$ cat src/rtl/axil_rd_router_pkg.sv
// Shared types and constants for the AXI-Lite read-address router.
package axil_rd_router_pkg;

  typedef enum logic [1:0] {
    IDLE = 2'd0,
    ADDR = 2'd1,
    RESP = 2'd2,
    ERR  = 2'd3
  } state_t;

  localparam logic [1:0] RESP_OKAY   = 2'b00;
  localparam logic [1:0] RESP_SLVERR = 2'b10;
  localparam logic [1:0] RESP_DECERR = 2'b11;

  localparam int unsigned ERR_CNT_W = 16;

endpackage

$ cat src/rtl/axil_addr_match.sv
// Address window decoder: one-hot slave select, lowest matching index wins.
module axil_addr_match
  import axil_rd_router_pkg::*;
#(
  parameter int unsigned NUMBER_SLAVE   = 4,
  parameter int unsigned AXI_ADDR_WIDTH = 32,
  parameter logic [AXI_ADDR_WIDTH-1:0] OFFSET [NUMBER_SLAVE] = '{default: '0},
  parameter logic [AXI_ADDR_WIDTH-1:0] RANGE  [NUMBER_SLAVE] = '{default: AXI_ADDR_WIDTH'(1)}
) (
  input  logic [AXI_ADDR_WIDTH-1:0] addr,
  output logic [NUMBER_SLAVE-1:0]   sel,
  output logic                      illegal
);

  // One extra bit so a window ending exactly at the top of the space does not wrap.
  localparam int unsigned EXT_W = AXI_ADDR_WIDTH + 1;

  logic [EXT_W-1:0]        addr_ext;
  logic [NUMBER_SLAVE-1:0] hit;

  assign addr_ext = EXT_W'(addr);

  for (genvar g = 0; g < int'(NUMBER_SLAVE); g++) begin : g_win
    localparam logic [EXT_W-1:0] LO = EXT_W'(OFFSET[g]);
    localparam logic [EXT_W-1:0] HI = LO + EXT_W'(RANGE[g]);
    assign hit[g] = (RANGE[g] != '0) && (addr_ext >= LO) && (addr_ext < HI);
  end

  // Scan from the top so the lowest hit is the last one written.
  always_comb begin
    sel = '0;
    for (int i = int'(NUMBER_SLAVE) - 1; i >= 0; i--) begin
      if (hit[i]) begin
        sel    = '0;
        sel[i] = 1'b1;
      end
    end
  end

  assign illegal = ~|hit;

endmodule

$ cat src/rtl/axil_rd_addr_router.sv
// Single-outstanding AXI-Lite read router: decode AR, forward to one slave,
// return its R beat, or answer unmapped addresses locally with DECERR.
module axil_rd_addr_router
  import axil_rd_router_pkg::*;
#(
  parameter int unsigned NUMBER_SLAVE   = 4,
  parameter int unsigned AXI_ADDR_WIDTH = 32,
  parameter int unsigned AXI_DATA_WIDTH = 32,
  parameter logic [AXI_ADDR_WIDTH-1:0] AXI_ADDR_OFFSET [NUMBER_SLAVE] = '{default: '0},
  parameter logic [AXI_ADDR_WIDTH-1:0] AXI_ADDR_RANGE  [NUMBER_SLAVE] = '{default: AXI_ADDR_WIDTH'(1)},
  parameter logic [31:0] ERR_DATA = 32'hDEAD_BEEF
) (
  input  logic                                   aclk,
  input  logic                                   areset,
  input  logic [AXI_ADDR_WIDTH-1:0]              s_axil_araddr,
  input  logic [2:0]                             s_axil_arprot,
  input  logic                                   s_axil_arvalid,
  output logic                                   s_axil_arready,
  output logic [AXI_DATA_WIDTH-1:0]              s_axil_rdata,
  output logic [1:0]                             s_axil_rresp,
  output logic                                   s_axil_rvalid,
  input  logic                                   s_axil_rready,
  output logic [AXI_ADDR_WIDTH-1:0]              m_axil_araddr,
  output logic [2:0]                             m_axil_arprot,
  output logic [NUMBER_SLAVE-1:0]                m_axil_arvalid,
  input  logic [NUMBER_SLAVE-1:0]                m_axil_arready,
  input  logic [NUMBER_SLAVE*AXI_DATA_WIDTH-1:0] m_axil_rdata,
  input  logic [NUMBER_SLAVE*2-1:0]              m_axil_rresp,
  input  logic [NUMBER_SLAVE-1:0]                m_axil_rvalid,
  output logic [NUMBER_SLAVE-1:0]                m_axil_rready,
  output logic [ERR_CNT_W-1:0]                   err_count
);

  localparam int unsigned DW = AXI_DATA_WIDTH;
  localparam logic [DW-1:0] ERR_DATA_W = DW'(ERR_DATA);

  state_t state, state_d;

  logic [NUMBER_SLAVE-1:0]   match_sel;
  logic                      match_illegal;
  logic [NUMBER_SLAVE-1:0]   sel_q, sel_d;
  logic [AXI_ADDR_WIDTH-1:0] addr_q;
  logic [2:0]                prot_q;
  logic                      arready_q, arready_d;
  logic [NUMBER_SLAVE-1:0]   arvalid_q, arvalid_d;
  logic                      err_rvalid_q, err_rvalid_d;
  logic [DW-1:0]             err_rdata_q, err_rdata_d;
  logic [1:0]                err_rresp_q, err_rresp_d;
  logic [ERR_CNT_W-1:0]      err_cnt_q;
  logic [DW-1:0]             slv_rdata;
  logic [1:0]                slv_rresp;
  logic                      slv_rvalid;
  logic                      ar_hs;
  logic                      r_hs;

  axil_addr_match #(
    .NUMBER_SLAVE   (NUMBER_SLAVE),
    .AXI_ADDR_WIDTH (AXI_ADDR_WIDTH),
    .OFFSET         (AXI_ADDR_OFFSET),
    .RANGE          (AXI_ADDR_RANGE)
  ) u_match (
    .addr    (s_axil_araddr),
    .sel     (match_sel),
    .illegal (match_illegal)
  );

  assign ar_hs = s_axil_arvalid && arready_q;
  assign r_hs  = s_axil_rvalid && s_axil_rready;

  // State register
  always_ff @(posedge aclk) begin
    if (areset) state <= IDLE;
    else        state <= state_d;
  end

  // Next-state logic
  always_comb begin
    state_d = state;
    case (state)
      IDLE: if (ar_hs) state_d = match_illegal ? ERR : ADDR;
      ADDR: if (|(m_axil_arready & sel_q)) state_d = RESP;
      RESP: if (r_hs) state_d = IDLE;
      ERR:  if (s_axil_rready) state_d = IDLE;
    endcase
  end

  // Output logic: next values of registered outputs plus the combinational R path
  always_comb begin
    sel_d        = ar_hs ? match_sel : sel_q;
    arready_d    = (state_d == IDLE);
    arvalid_d    = (state_d == ADDR) ? sel_d : '0;
    err_rvalid_d = (state_d == ERR);
    err_rdata_d  = (state_d == ERR) ? ERR_DATA_W : '0;
    err_rresp_d  = (state_d == ERR) ? RESP_DECERR : RESP_OKAY;

    slv_rdata  = '0;
    slv_rresp  = RESP_OKAY;
    slv_rvalid = 1'b0;
    for (int i = 0; i < int'(NUMBER_SLAVE); i++) begin
      if (sel_q[i]) begin
        slv_rdata  = m_axil_rdata[i*DW +: DW];
        slv_rresp  = m_axil_rresp[i*2 +: 2];
        slv_rvalid = m_axil_rvalid[i];
      end
    end

    if (state == RESP) begin
      s_axil_rvalid = slv_rvalid;
      s_axil_rdata  = slv_rdata;
      s_axil_rresp  = slv_rresp;
      m_axil_rready = sel_q & {NUMBER_SLAVE{s_axil_rready}};
    end else begin
      s_axil_rvalid = err_rvalid_q;
      s_axil_rdata  = err_rdata_q;
      s_axil_rresp  = err_rresp_q;
      m_axil_rready = '0;
    end
  end

  // Datapath and registered outputs
  always_ff @(posedge aclk) begin
    if (areset) begin
      sel_q        <= '0;
      addr_q       <= '0;
      prot_q       <= '0;
      arready_q    <= 1'b0;
      arvalid_q    <= '0;
      err_rvalid_q <= 1'b0;
      err_rdata_q  <= '0;
      err_rresp_q  <= RESP_OKAY;
      err_cnt_q    <= '0;
    end else begin
      sel_q        <= sel_d;
      arready_q    <= arready_d;
      arvalid_q    <= arvalid_d;
      err_rvalid_q <= err_rvalid_d;
      err_rdata_q  <= err_rdata_d;
      err_rresp_q  <= err_rresp_d;
      if (ar_hs) begin
        addr_q <= s_axil_araddr;
        prot_q <= s_axil_arprot;
      end
      if ((state == ERR) && s_axil_rready && (err_cnt_q != '1))
        err_cnt_q <= err_cnt_q + ERR_CNT_W'(1);
    end
  end

  assign s_axil_arready = arready_q;
  assign m_axil_arvalid = arvalid_q;
  assign m_axil_araddr  = addr_q;
  assign m_axil_arprot  = prot_q;
  assign err_count      = err_cnt_q;

  a_arvalid_onehot: assert property (@(posedge aclk) disable iff (areset)
    $onehot0(m_axil_arvalid));
  a_rready_onehot: assert property (@(posedge aclk) disable iff (areset)
    $onehot0(m_axil_rready));
  a_rvalid_hold: assert property (@(posedge aclk)
    (!areset && s_axil_rvalid && !s_axil_rready) |=> (s_axil_rvalid || areset));

endmodule
$ cat config.mk
export PLATFORM = asap7
export DESIGN_NAME = axil_rd_addr_router
export DESIGN_NICKNAME = d
export VERILOG_FILES = /design/src/rtl/axil_rd_router_pkg.sv /design/src/rtl/axil_addr_match.sv /design/src/rtl/axil_rd_addr_router.sv
export SDC_FILE = /design/constraint.sdc
export NUM_CORES = 1
export LEC_CHECK = 0
export BUFFER_PORTS_ARGS = -buffer_cell BUFx2_ASAP7_75t_R
export CORE_ASPECT_RATIO = 1.5
export CORE_MARGIN = 1.2
export CORE_UTILIZATION = 46
export CORNER = TC
export DETAILED_ROUTE_END_ITERATION = 16
export GPL_ROUTABILITY_DRIVEN = 0
export PLACE_DENSITY = 0.82
export SLEW_MARGIN = 20
export SYNTH_ARGS = -nofsm -noshare
export SYNTH_HDL_FRONTEND = slang
export SYNTH_SLANG_ARGS = --single-unit
$ cat constraint.sdc
# times in ps, capacitances in fF
create_clock -name aclk -period 330 [get_ports aclk]
set_input_delay 16.5 -clock aclk [delete_from_list [all_inputs] [get_ports aclk]]
set_output_delay 16.5 -clock aclk [all_outputs]
set_load 2 [all_outputs]
# --- After elaboration in Yosys (flattened, before gate mapping) ---
# Cells that the tools add are included.
op_classes:
  add_sub_neg: 1
  n_lt_le_gt_ge: 1
  n_eq_ne: 6
  n_mux: 26
  n_bitwise: 3
  reduce_logical: 8
op_table:
  columns: ["op", "n"]
  rows:
  - ["$mux 32", 6]
  - ["$lt 32x1->1 const B", 1]
  - ["$mux 2", 11]
  - ["$add 16x1->16 const B", 1]
  - ["$ne 16x16->1 const B", 1]
  - ["$and 4x4->4", 2]
  - ["$mux 4", 2]
  - ["$pmux 2 s4", 1]
  - ["$eq 2x2->1 const B", 3]
  - ["$mux 1", 6]
  - ["$eq 2x1->1 const B", 2]
  - ["$logic_and 1x1->1", 4]
  - ["$logic_not 2->1", 2]
  - ["$reduce_or 4->1", 1]
  - ["$reduce_or 2->1", 1]
  - ["$not 1->1", 1]
totals:
  ff_bits: 97
  wordCells: 55

# --- Logic depth before layout (Yosys ltp) ---
# Gate-level depths: netlist of run 1.
depth:
  ltp_word: 11
  mapped_depth: 7
  mapped_depth_nobuf: 6

# --- Hierarchy ---
# A second synthesis of run 1 with hierarchy kept.
hier_totals:
  cells_unflattened: 505
  hier_area_um2: 59.676
modules_own_cells:
  columns: ["module", "n_inst", "cells_per_inst", "area_per_inst_um2", "seq_area_each_um2"]
  rows:
  - ["axil_rd_addr_router", 1, 483, 57.693, 18.371]
  - ["axil_addr_match", 1, 22, 1.983, 0.000]

# --- Least setup slack after synthesis of run 1 ---
# No wires, ideal clock.
synth_path:
  kind: "register -> register"
  start: "reg err_cnt_q[5] (netlist: err_count[5])"
  end: "reg err_cnt_q[15] (netlist: err_count[15])"
  setup_ps: 20.1
  arrival_ps: 276.1
  required_time_ps: 309.9
  path_slack_ps: 33.8
  stages_incl_launch_ff: 6
  path_buffers: 0
  cell_sequence: "DFFHQNx1 -> OR4x1 -> OR5x1 -> OR5x2 -> OA21x2 -> NOR2x2"
synth_via:
  elab_chain_len: 2
  elab_cells_between_ends: 3
  classes_between: "1 x add/sub; 1 x eq/ne; 1 x reduce/logical"
synth_rtl:
  columns: ["element", "line_no", "text"]
  rows:
  - ["start, declared", "axil_rd_addr_router.sv:49", "logic [ERR_CNT_W-1:0] err_cnt_q;"]
  - ["start signal, assigned", "axil_rd_addr_router.sv:144", "err_cnt_q <= err_cnt_q + ERR_CNT_W'(1);"]
  - ["branches (longest 2 deep; another with $add 16x1->16)", null, null]
# Several ways; the timed one is not identified.
# A chain may end at the register's enable or synchronous reset.

# --- Worst setup path in the final report of run 1 ---
layout_path:
  start: "reg sel_q[2]"
  end: "out s_axil_rdata[19]"
layout_via:
  elab_chain_len: 3
layout_rtl:
  columns: ["element", "line_no", "text"]
  rows:
  - ["start, declared", "axil_rd_addr_router.sv:41", "logic [NUMBER_SLAVE-1:0] sel_q, sel_d;"]
  - ["start signal, assigned", "axil_rd_addr_router.sv:133", "sel_q <= sel_d;"]
  - ["$mux 32 (2 in a row)", "axil_rd_addr_router.sv:100", "if (sel_q[i]) begin"]
  - ["$mux 32", "axil_rd_addr_router.sv:107", "if (state == RESP) begin"]
  - ["end, declared", "axil_rd_addr_router.sv:19", "output logic [AXI_DATA_WIDTH-1:0] s_axil_rdata,"]
# Every way passes these cells.

==> results of run 1 <==
==> cell usage after synthesis (2+ instances only) <==
master,number,area [µm²]
AND2x2,48,4.20
AND3x1,12,1.05
AND4x1,5,0.510
AO21x1,43,3.76
AO221x1,35,5.10
AOI211x1,4,0.700
BUFx2,45,3.28
DFFHQNx1,63,18.4
INVx1,70,3.06
NAND2x1,13,1.14
NOR2x1,5,0.437
OA211x2,71,8.28
OA21x2,11,1.12
OA31x2,26,5.69
OAI21x1,2,0.233
OR2x2,2,0.175
OR3x1,4,0.350
OR4x1,12,1.22
OR5x1,6,0.700
XNOR2x1,2,0.350
XNOR2x2,2,0.321
==> critical path, stage by stage, from the launching register on <==
cell	delay, ps
DFFHQNx1	59
INVx2	20
BUFx6f	32
AO221x1	41
OA211x2	39
OA31x2	24
BUFx2	23
==> flip-flops by register name (all words and copies together), names as in the netlist <==
| name | flops |
|---|---|
| m_axil_arvalid | 4 |
| err_rresp_q | 1 |
| m_axil_araddr | 32 |
| sel_q | 4 |
| s_axil_arready | 1 |
| state | 2 |
| err_count | 16 |
| m_axil_arprot | 3 |
==> what timing repair did <==
action                     4_1_cts  5_1_grt
gates cloned                     0        1
setup endpoints to repair       35       32
setup buffers                    0        3
hold endpoints to repair        46        1
resized for setup                5        8
hold buffers                    39        1
pin swaps                        0        0
==> layout make-up <==
| type | count | area share [%] |
|---|---|---|
| Clock buffer | 13 | 1.43 |
| Clock inverter | 1 | 0.0834 |
| Inverter | 70 | 3.55 |
| Multi-Input combinational cell | 313 | 42.3 |
| Sequential cell | 63 | 21.0 |
| Tap cell | 102 | 3.40 |
| Timing Repair Buffer | 333 | 28.2 |
==> worst min path at each step <==
| stage | endpoint | cells past startpoint | slack, ps |
|---|---|---|---|
| 2_1_floorplan | err_count[0]$_SDFFE_PP0P_ | 2 | 35 |
| 3_3_place_gp | err_count[15]$_SDFFE_PP0P_ | 2 | 47 |
| 3_5_place_dp | err_count[15]$_SDFFE_PP0P_ | 2 | 48 |
| 4_1_cts | m_axil_arprot[1]$_SDFFE_PP0P_ | 3 | 2 |
| 5_1_grt | m_axil_arprot[2]$_SDFFE_PP0P_ | 3 | 0.003 |
| 6_report | m_axil_arprot[2]$_SDFFE_PP0P_ | 3 | 3 |
==> power by group through the flow <==
stage               Combinational (W)  Clock (W)  Sequential, W
CTS                          0.000432   0.000140       0.000289
global placement             0.000416          0       0.000298
finish                       0.000437   0.000139       0.000290
detailed placement           0.000422          0       0.000299
global route                 0.000455   0.000147       0.000291
floorplan                    0.000294          0       0.000296
==> kinds of logic after synthesis <==
logic type / share of synthesized area, %
compound gates: 41.4
buf+inv: 10.3
simple gates: 17.2
flops: 29.9
xor+xnor: 1.09
==> per-layer routing <==
metal  GRT usage (%)  share of wire (%)  vias to the layer above
M1                 -                  -                     2402
M2              22.4                 31                     3211
M3              25.3                 48                      568
M4              6.30                 14                      142
M5              5.89                7.1                        2
M6                 0                  0                        0
M7                 0                  0                        -
==> metrics by stage <==
step	power [W]	util, %	std cells
finish	0.000866	68.0	895
global route	0.000892	68.0	895
CTS	0.000861	67.5	890
detailed placement	0.000720	64.1	837
global placement	0.000715	64.1	837
floorplan	0.000590	-	490
==> flow_summary.ini, run 1 <==
[detailed_routing]
drt_iter0_markers = 170
wl_m3_mm = 1.03
wl_m4_um = 299
wl_mm = 2.14
avgRoutedWirePerCell_um = 2.39
first_pass_iters = 4
postRouteAntennaNets = 0
avgViaCountPerCell = 7.07
num_vias = 6325
drc = 0
wl_m2_um = 653

[cts]
numCtsBuffers = 9
clk_path_buf_depth = 2
clk_pin_slew_worst_paths_ps = 20
numClockSinks = 63
htreeDepth = 3
cts_tree = built
cts_root_buf = BUFx4
clk-insertion-delay-late_ps = 61

[place]
place_hpwl_mm = 1.65
portBuffers = 277
place_ws_ps = 31.9
dpl-instance-area_um2 = 82.5

[worst_setup_path]
r2r-end = err_count[10]$_SDFFE_PP0P_
rr_worst_depth = 6
worstSetupPathType = register to output port
crit_path_max_fanout = 31
worst_setup_path_start_kind = register
arrival_ps = 304
crit_start = sel_q[2]$_SDFF_PP0_
r2r_start = err_count[5]$_SDFFE_PP0P_
cp-endpoint = s_axil_rdata[19]
required_ps = 314
end_kind = output port
reg2reg_setup_slack_ps = 33

[yosys]
syn_area_per_cell_um2 = 0.125
yosysWarnings = 1
ys_seq_area_share_pct = 29.9
yosys_register_bits = 63
synth_area_um2 = 61.4
synth_cells = 490
synth_top_flop_cell = DFFHQNx1
synth_cell_types = 30
syn_nets = 673
async_reset_ff_share_pct = 0

[finish]
final_cell_mix = 320 x BUFx2, 71 x OA211x2, 67 x INVx1, 62 x DFFHQNx1, 47 x AND2x2
drive_gt1_share_pct = 65.6
final_cell_area_um2 = 87.4
final-seq-area_um2 = 18.4
area_growth_pct = 42.4
multi_input_area_um2 = 37.0
n_antenna_cell = 0
fillCellCount = 632
mostFrequentLayoutCell = BUFx2
fin_nets = 973

[timing]
slew_violations = 0
rsz0062_at_grt = false
fin_crit_sh_pct = 97.2
slew_headroom_pct = 67.8
clock-skew-final_ps = 3.89
setup_viol = 0
fin_setup_tns_ps = 0
min_period_ps = 321
hold_viol_final = 0
finalWorstSetupSlack_ps = 9.31
worst_pin_slew_ps = 103
whs_ps = 3.40
fmax_ghz = 3.12

[power_and_ir_drop]
vdd_drop_max_mv = 3.01
power.net_switching_w = 0.000294
swShare_pct = 34.0
clkPwrFrac_pct = 16.1
p_int_w = 0.000572
p_leak_nw = 85.5
seqPwrFrac_pct = 33.5
p_per_area_nw_per_um2 = 9910
p_comb_share_pct = 50.4

[hold_path]
min_from = s_axil_arprot[2]
hold_class = primary input to register

[die]
dieWidth_um = 11.8
boundaryPins = 278
num_rows = 51
core_area_um2 = 129
die_y_um = 16.5
start_util_pct = 47.7
die_area_um2 = 196

[global_route]
grt_usage_pct = 12.3
overflow = 0
first_global_vias = 6026
grt_pass1_wl_mm = 3.10
grt_max_degree = 46

[run_status]
status = finished clean

[flow_run]
cap_violations = 0
Power figures use the tool's default switching activity.
==> inputs of run 2 (changes only) <==
--- a/config.mk
+++ b/config.mk
@@ -8,11 +8,11 @@
 export BUFFER_PORTS_ARGS = -buffer_cell BUFx2_ASAP7_75t_R
 export CORE_ASPECT_RATIO = 1.5
 export CORE_MARGIN = 1.2
-export CORE_UTILIZATION = 46
+export CORE_UTILIZATION = 42
 export CORNER = TC
 export DETAILED_ROUTE_END_ITERATION = 16
 export GPL_ROUTABILITY_DRIVEN = 0
-export PLACE_DENSITY = 0.82
+export PLACE_DENSITY = 0.79
 export SLEW_MARGIN = 20
 export SYNTH_ARGS = -nofsm -noshare
 export SYNTH_HDL_FRONTEND = slang
==> constraint.sdc (replaced) <==
# times in ps, capacitances in fF
create_clock -name aclk -period 280 [get_ports aclk]
set_input_delay 14 -clock aclk [delete_from_list [all_inputs] [get_ports aclk]]
set_output_delay 14 -clock aclk [all_outputs]
set_load 2 [all_outputs]
==> flow_summary.ini, run 2 (synthesis results as in run 1) <==
[worst_setup_path]
required_ps = 266
path_cells = BUFx3, AND2x4, AO221x1, OA211x2, OA21x2, BUFx3
crit_path_max_fanout = 8
arrival_ps = 295
worst_setup_path_start_kind = register
worstSetupPathType = register to output port
slowest_delay_ps = 65
crit_buf_inv = 2
end_kind = output port
crit_family = compound AO/OA/AOI/OAI gates
cp_common_cell = BUFx3
slowest_stage = DFFHQNx1

[timing]
setup_viol = 35
slew_headroom_pct = 67.4
finalWorstSetupSlack_ps = -29.3
clock-skew-final_ps = 3.64
rsz0062_at_grt = true
min_period_ps = 309
hold_viol_final = 0
fmax_ghz = 3.23
worst_pin_slew_ps = 104
slew_violations = 0
fin_crit_sh_pct = 110

[cts]
htreeDepth = 3
clk_path_buf_depth = 2
cts_tree = built
clk_pin_slew_worst_paths_ps = 22
numClockSinks = 63
cts_root_buf = BUFx4
numCtsBuffers = 9
clk-insertion-delay-late_ps = 61

[global_route]
overflow = 0
grt_pass1_wl_mm = 3.39
grt_max_degree = 47
first_global_vias = 6500
grt_usage_pct = 12.4

[die]
num_rows = 54
boundaryPins = 278
core_area_um2 = 143
die_area_um2 = 211
die_y_um = 17.2
dieWidth_um = 12.3
start_util_pct = 42.8

[detailed_routing]
routed.top_layer = M5
avgRoutedWirePerCell_um = 2.38
wl_mm = 2.31
num_vias = 6875
drc = 0
avgViaCountPerCell = 7.08
wl_m2_um = 709
postRouteAntennaNets = 0
first_pass_iters = 5
wl_m4_um = 361
wl_m3_mm = 1.12
drt_iter0_markers = 159

[power_and_ir_drop]
total_power_w = 0.00120
p_per_area_nw_per_um2 = 12400
vdd_drop_max_mv = 4.83
p_leak_nw = 106

[finish]
mostFrequentLayoutCell = BUFx2
drive_gt1_share_pct = 68.4
largest_reg_flops = 32
fillCellCount = 648
n_antenna_cell = 0
area_growth_pct = 58.2
final_cell_area_um2 = 97.1
final_cell_mix = 311 x BUFx2, 71 x OA211x2, 66 x INVx1, 62 x DFFHQNx1, 47 x AND2x2
fin_nets = 1041
stdcell_count = 971

[place]
portBuffers = 277
place_hpwl_mm = 1.61
dpl-instance-area_um2 = 84.4
place_ws_ps = -11.1
placed_cells = 860

[hold_path]
hold_class = primary input to register

[flow_run]
cap_violations = 0

[run_status]
status = finished, violations left
violations = setup timing
run 2: report_power, final:
group	total (W)	leakage [nW]	internal [W]	switching, W
registers	0.000338	14.0	0.000327	0.0000110
logic	0.000619	88.7	0.000350	0.000269
clock network	0.000244	2.98	0.000145	0.0000997
run 2: final cells by class:
class,count,area [µm²],share of cell area (%)
Clock buffer,14,2.04,2.10
Clock inverter,2,0.175,0.180
Inverter,70,3.13,3.23
Multi-Input combinational cell,317,37.5,38.6
Sequential cell,63,18.4,18.9
Tap cell,108,3.15,3.24
Timing Repair Buffer,397,32.7,33.7
run 2: metrics by stage:
stage | util (%) | setup TNS [ps] | hold slack (ps)
after CTS | 66.3 | -828 | 0.0355
final | 67.8 | -914 | 2.57
after detailed placement | 58.9 | -27.1 | 45.0
after global routing | 67.8 | -1201 | -0.134
after floorplan | - | -21.6 | 32.7
after global placement | 58.9 | -9.87 | 44.6
run 2: path summary, 6_finish.rpt:
| kind | start | end | slack [ps] | cells past startpoint |
|---|---|---|---|---|
| setup / recovery | sel_q[1]$_SDFF_PP0_ | s_axil_rdata[14] | -29 | 6 |
| hold reg to reg | err_count[10]$_SDFFE_PP0P_ | err_count[10]$_SDFFE_PP0P_ | 71 | 2 |
| setup reg to reg | err_count[5]$_SDFFE_PP0P_ | err_count[10]$_SDFFE_PP0P_ | 3 | 6 |
| hold / removal | s_axil_araddr[19] | m_axil_araddr[19]$_SDFFE_PP0P_ | 3 | 3 |
run 2: per-layer routing:
metal / vias up / track usage (%)
M1: 2545 / -
M2: 3468 / 25.4
M3: 740 / 25.6
M4: 122 / 5.10
M5: 0 / 4.20
M6: 0 / 0
M7: - / 0
run 2: worst register-to-register path, stage by stage, from the launching register on:
cell      delay [ps]
DFFHQNx1          56
OR4x1             44
OR5x1             60
BUFx3             27
OR4x1             39
NAND2x1           14
AND3x1            26
run 2: timing repair:
item	4_1_cts	5_1_grt
setup endpoints to repair	42	45
resized for setup	68	18
setup buffers	14	7
hold endpoints to repair	47	8
cloned	7	0
pin swaps	15	13
hold buffers	60	8
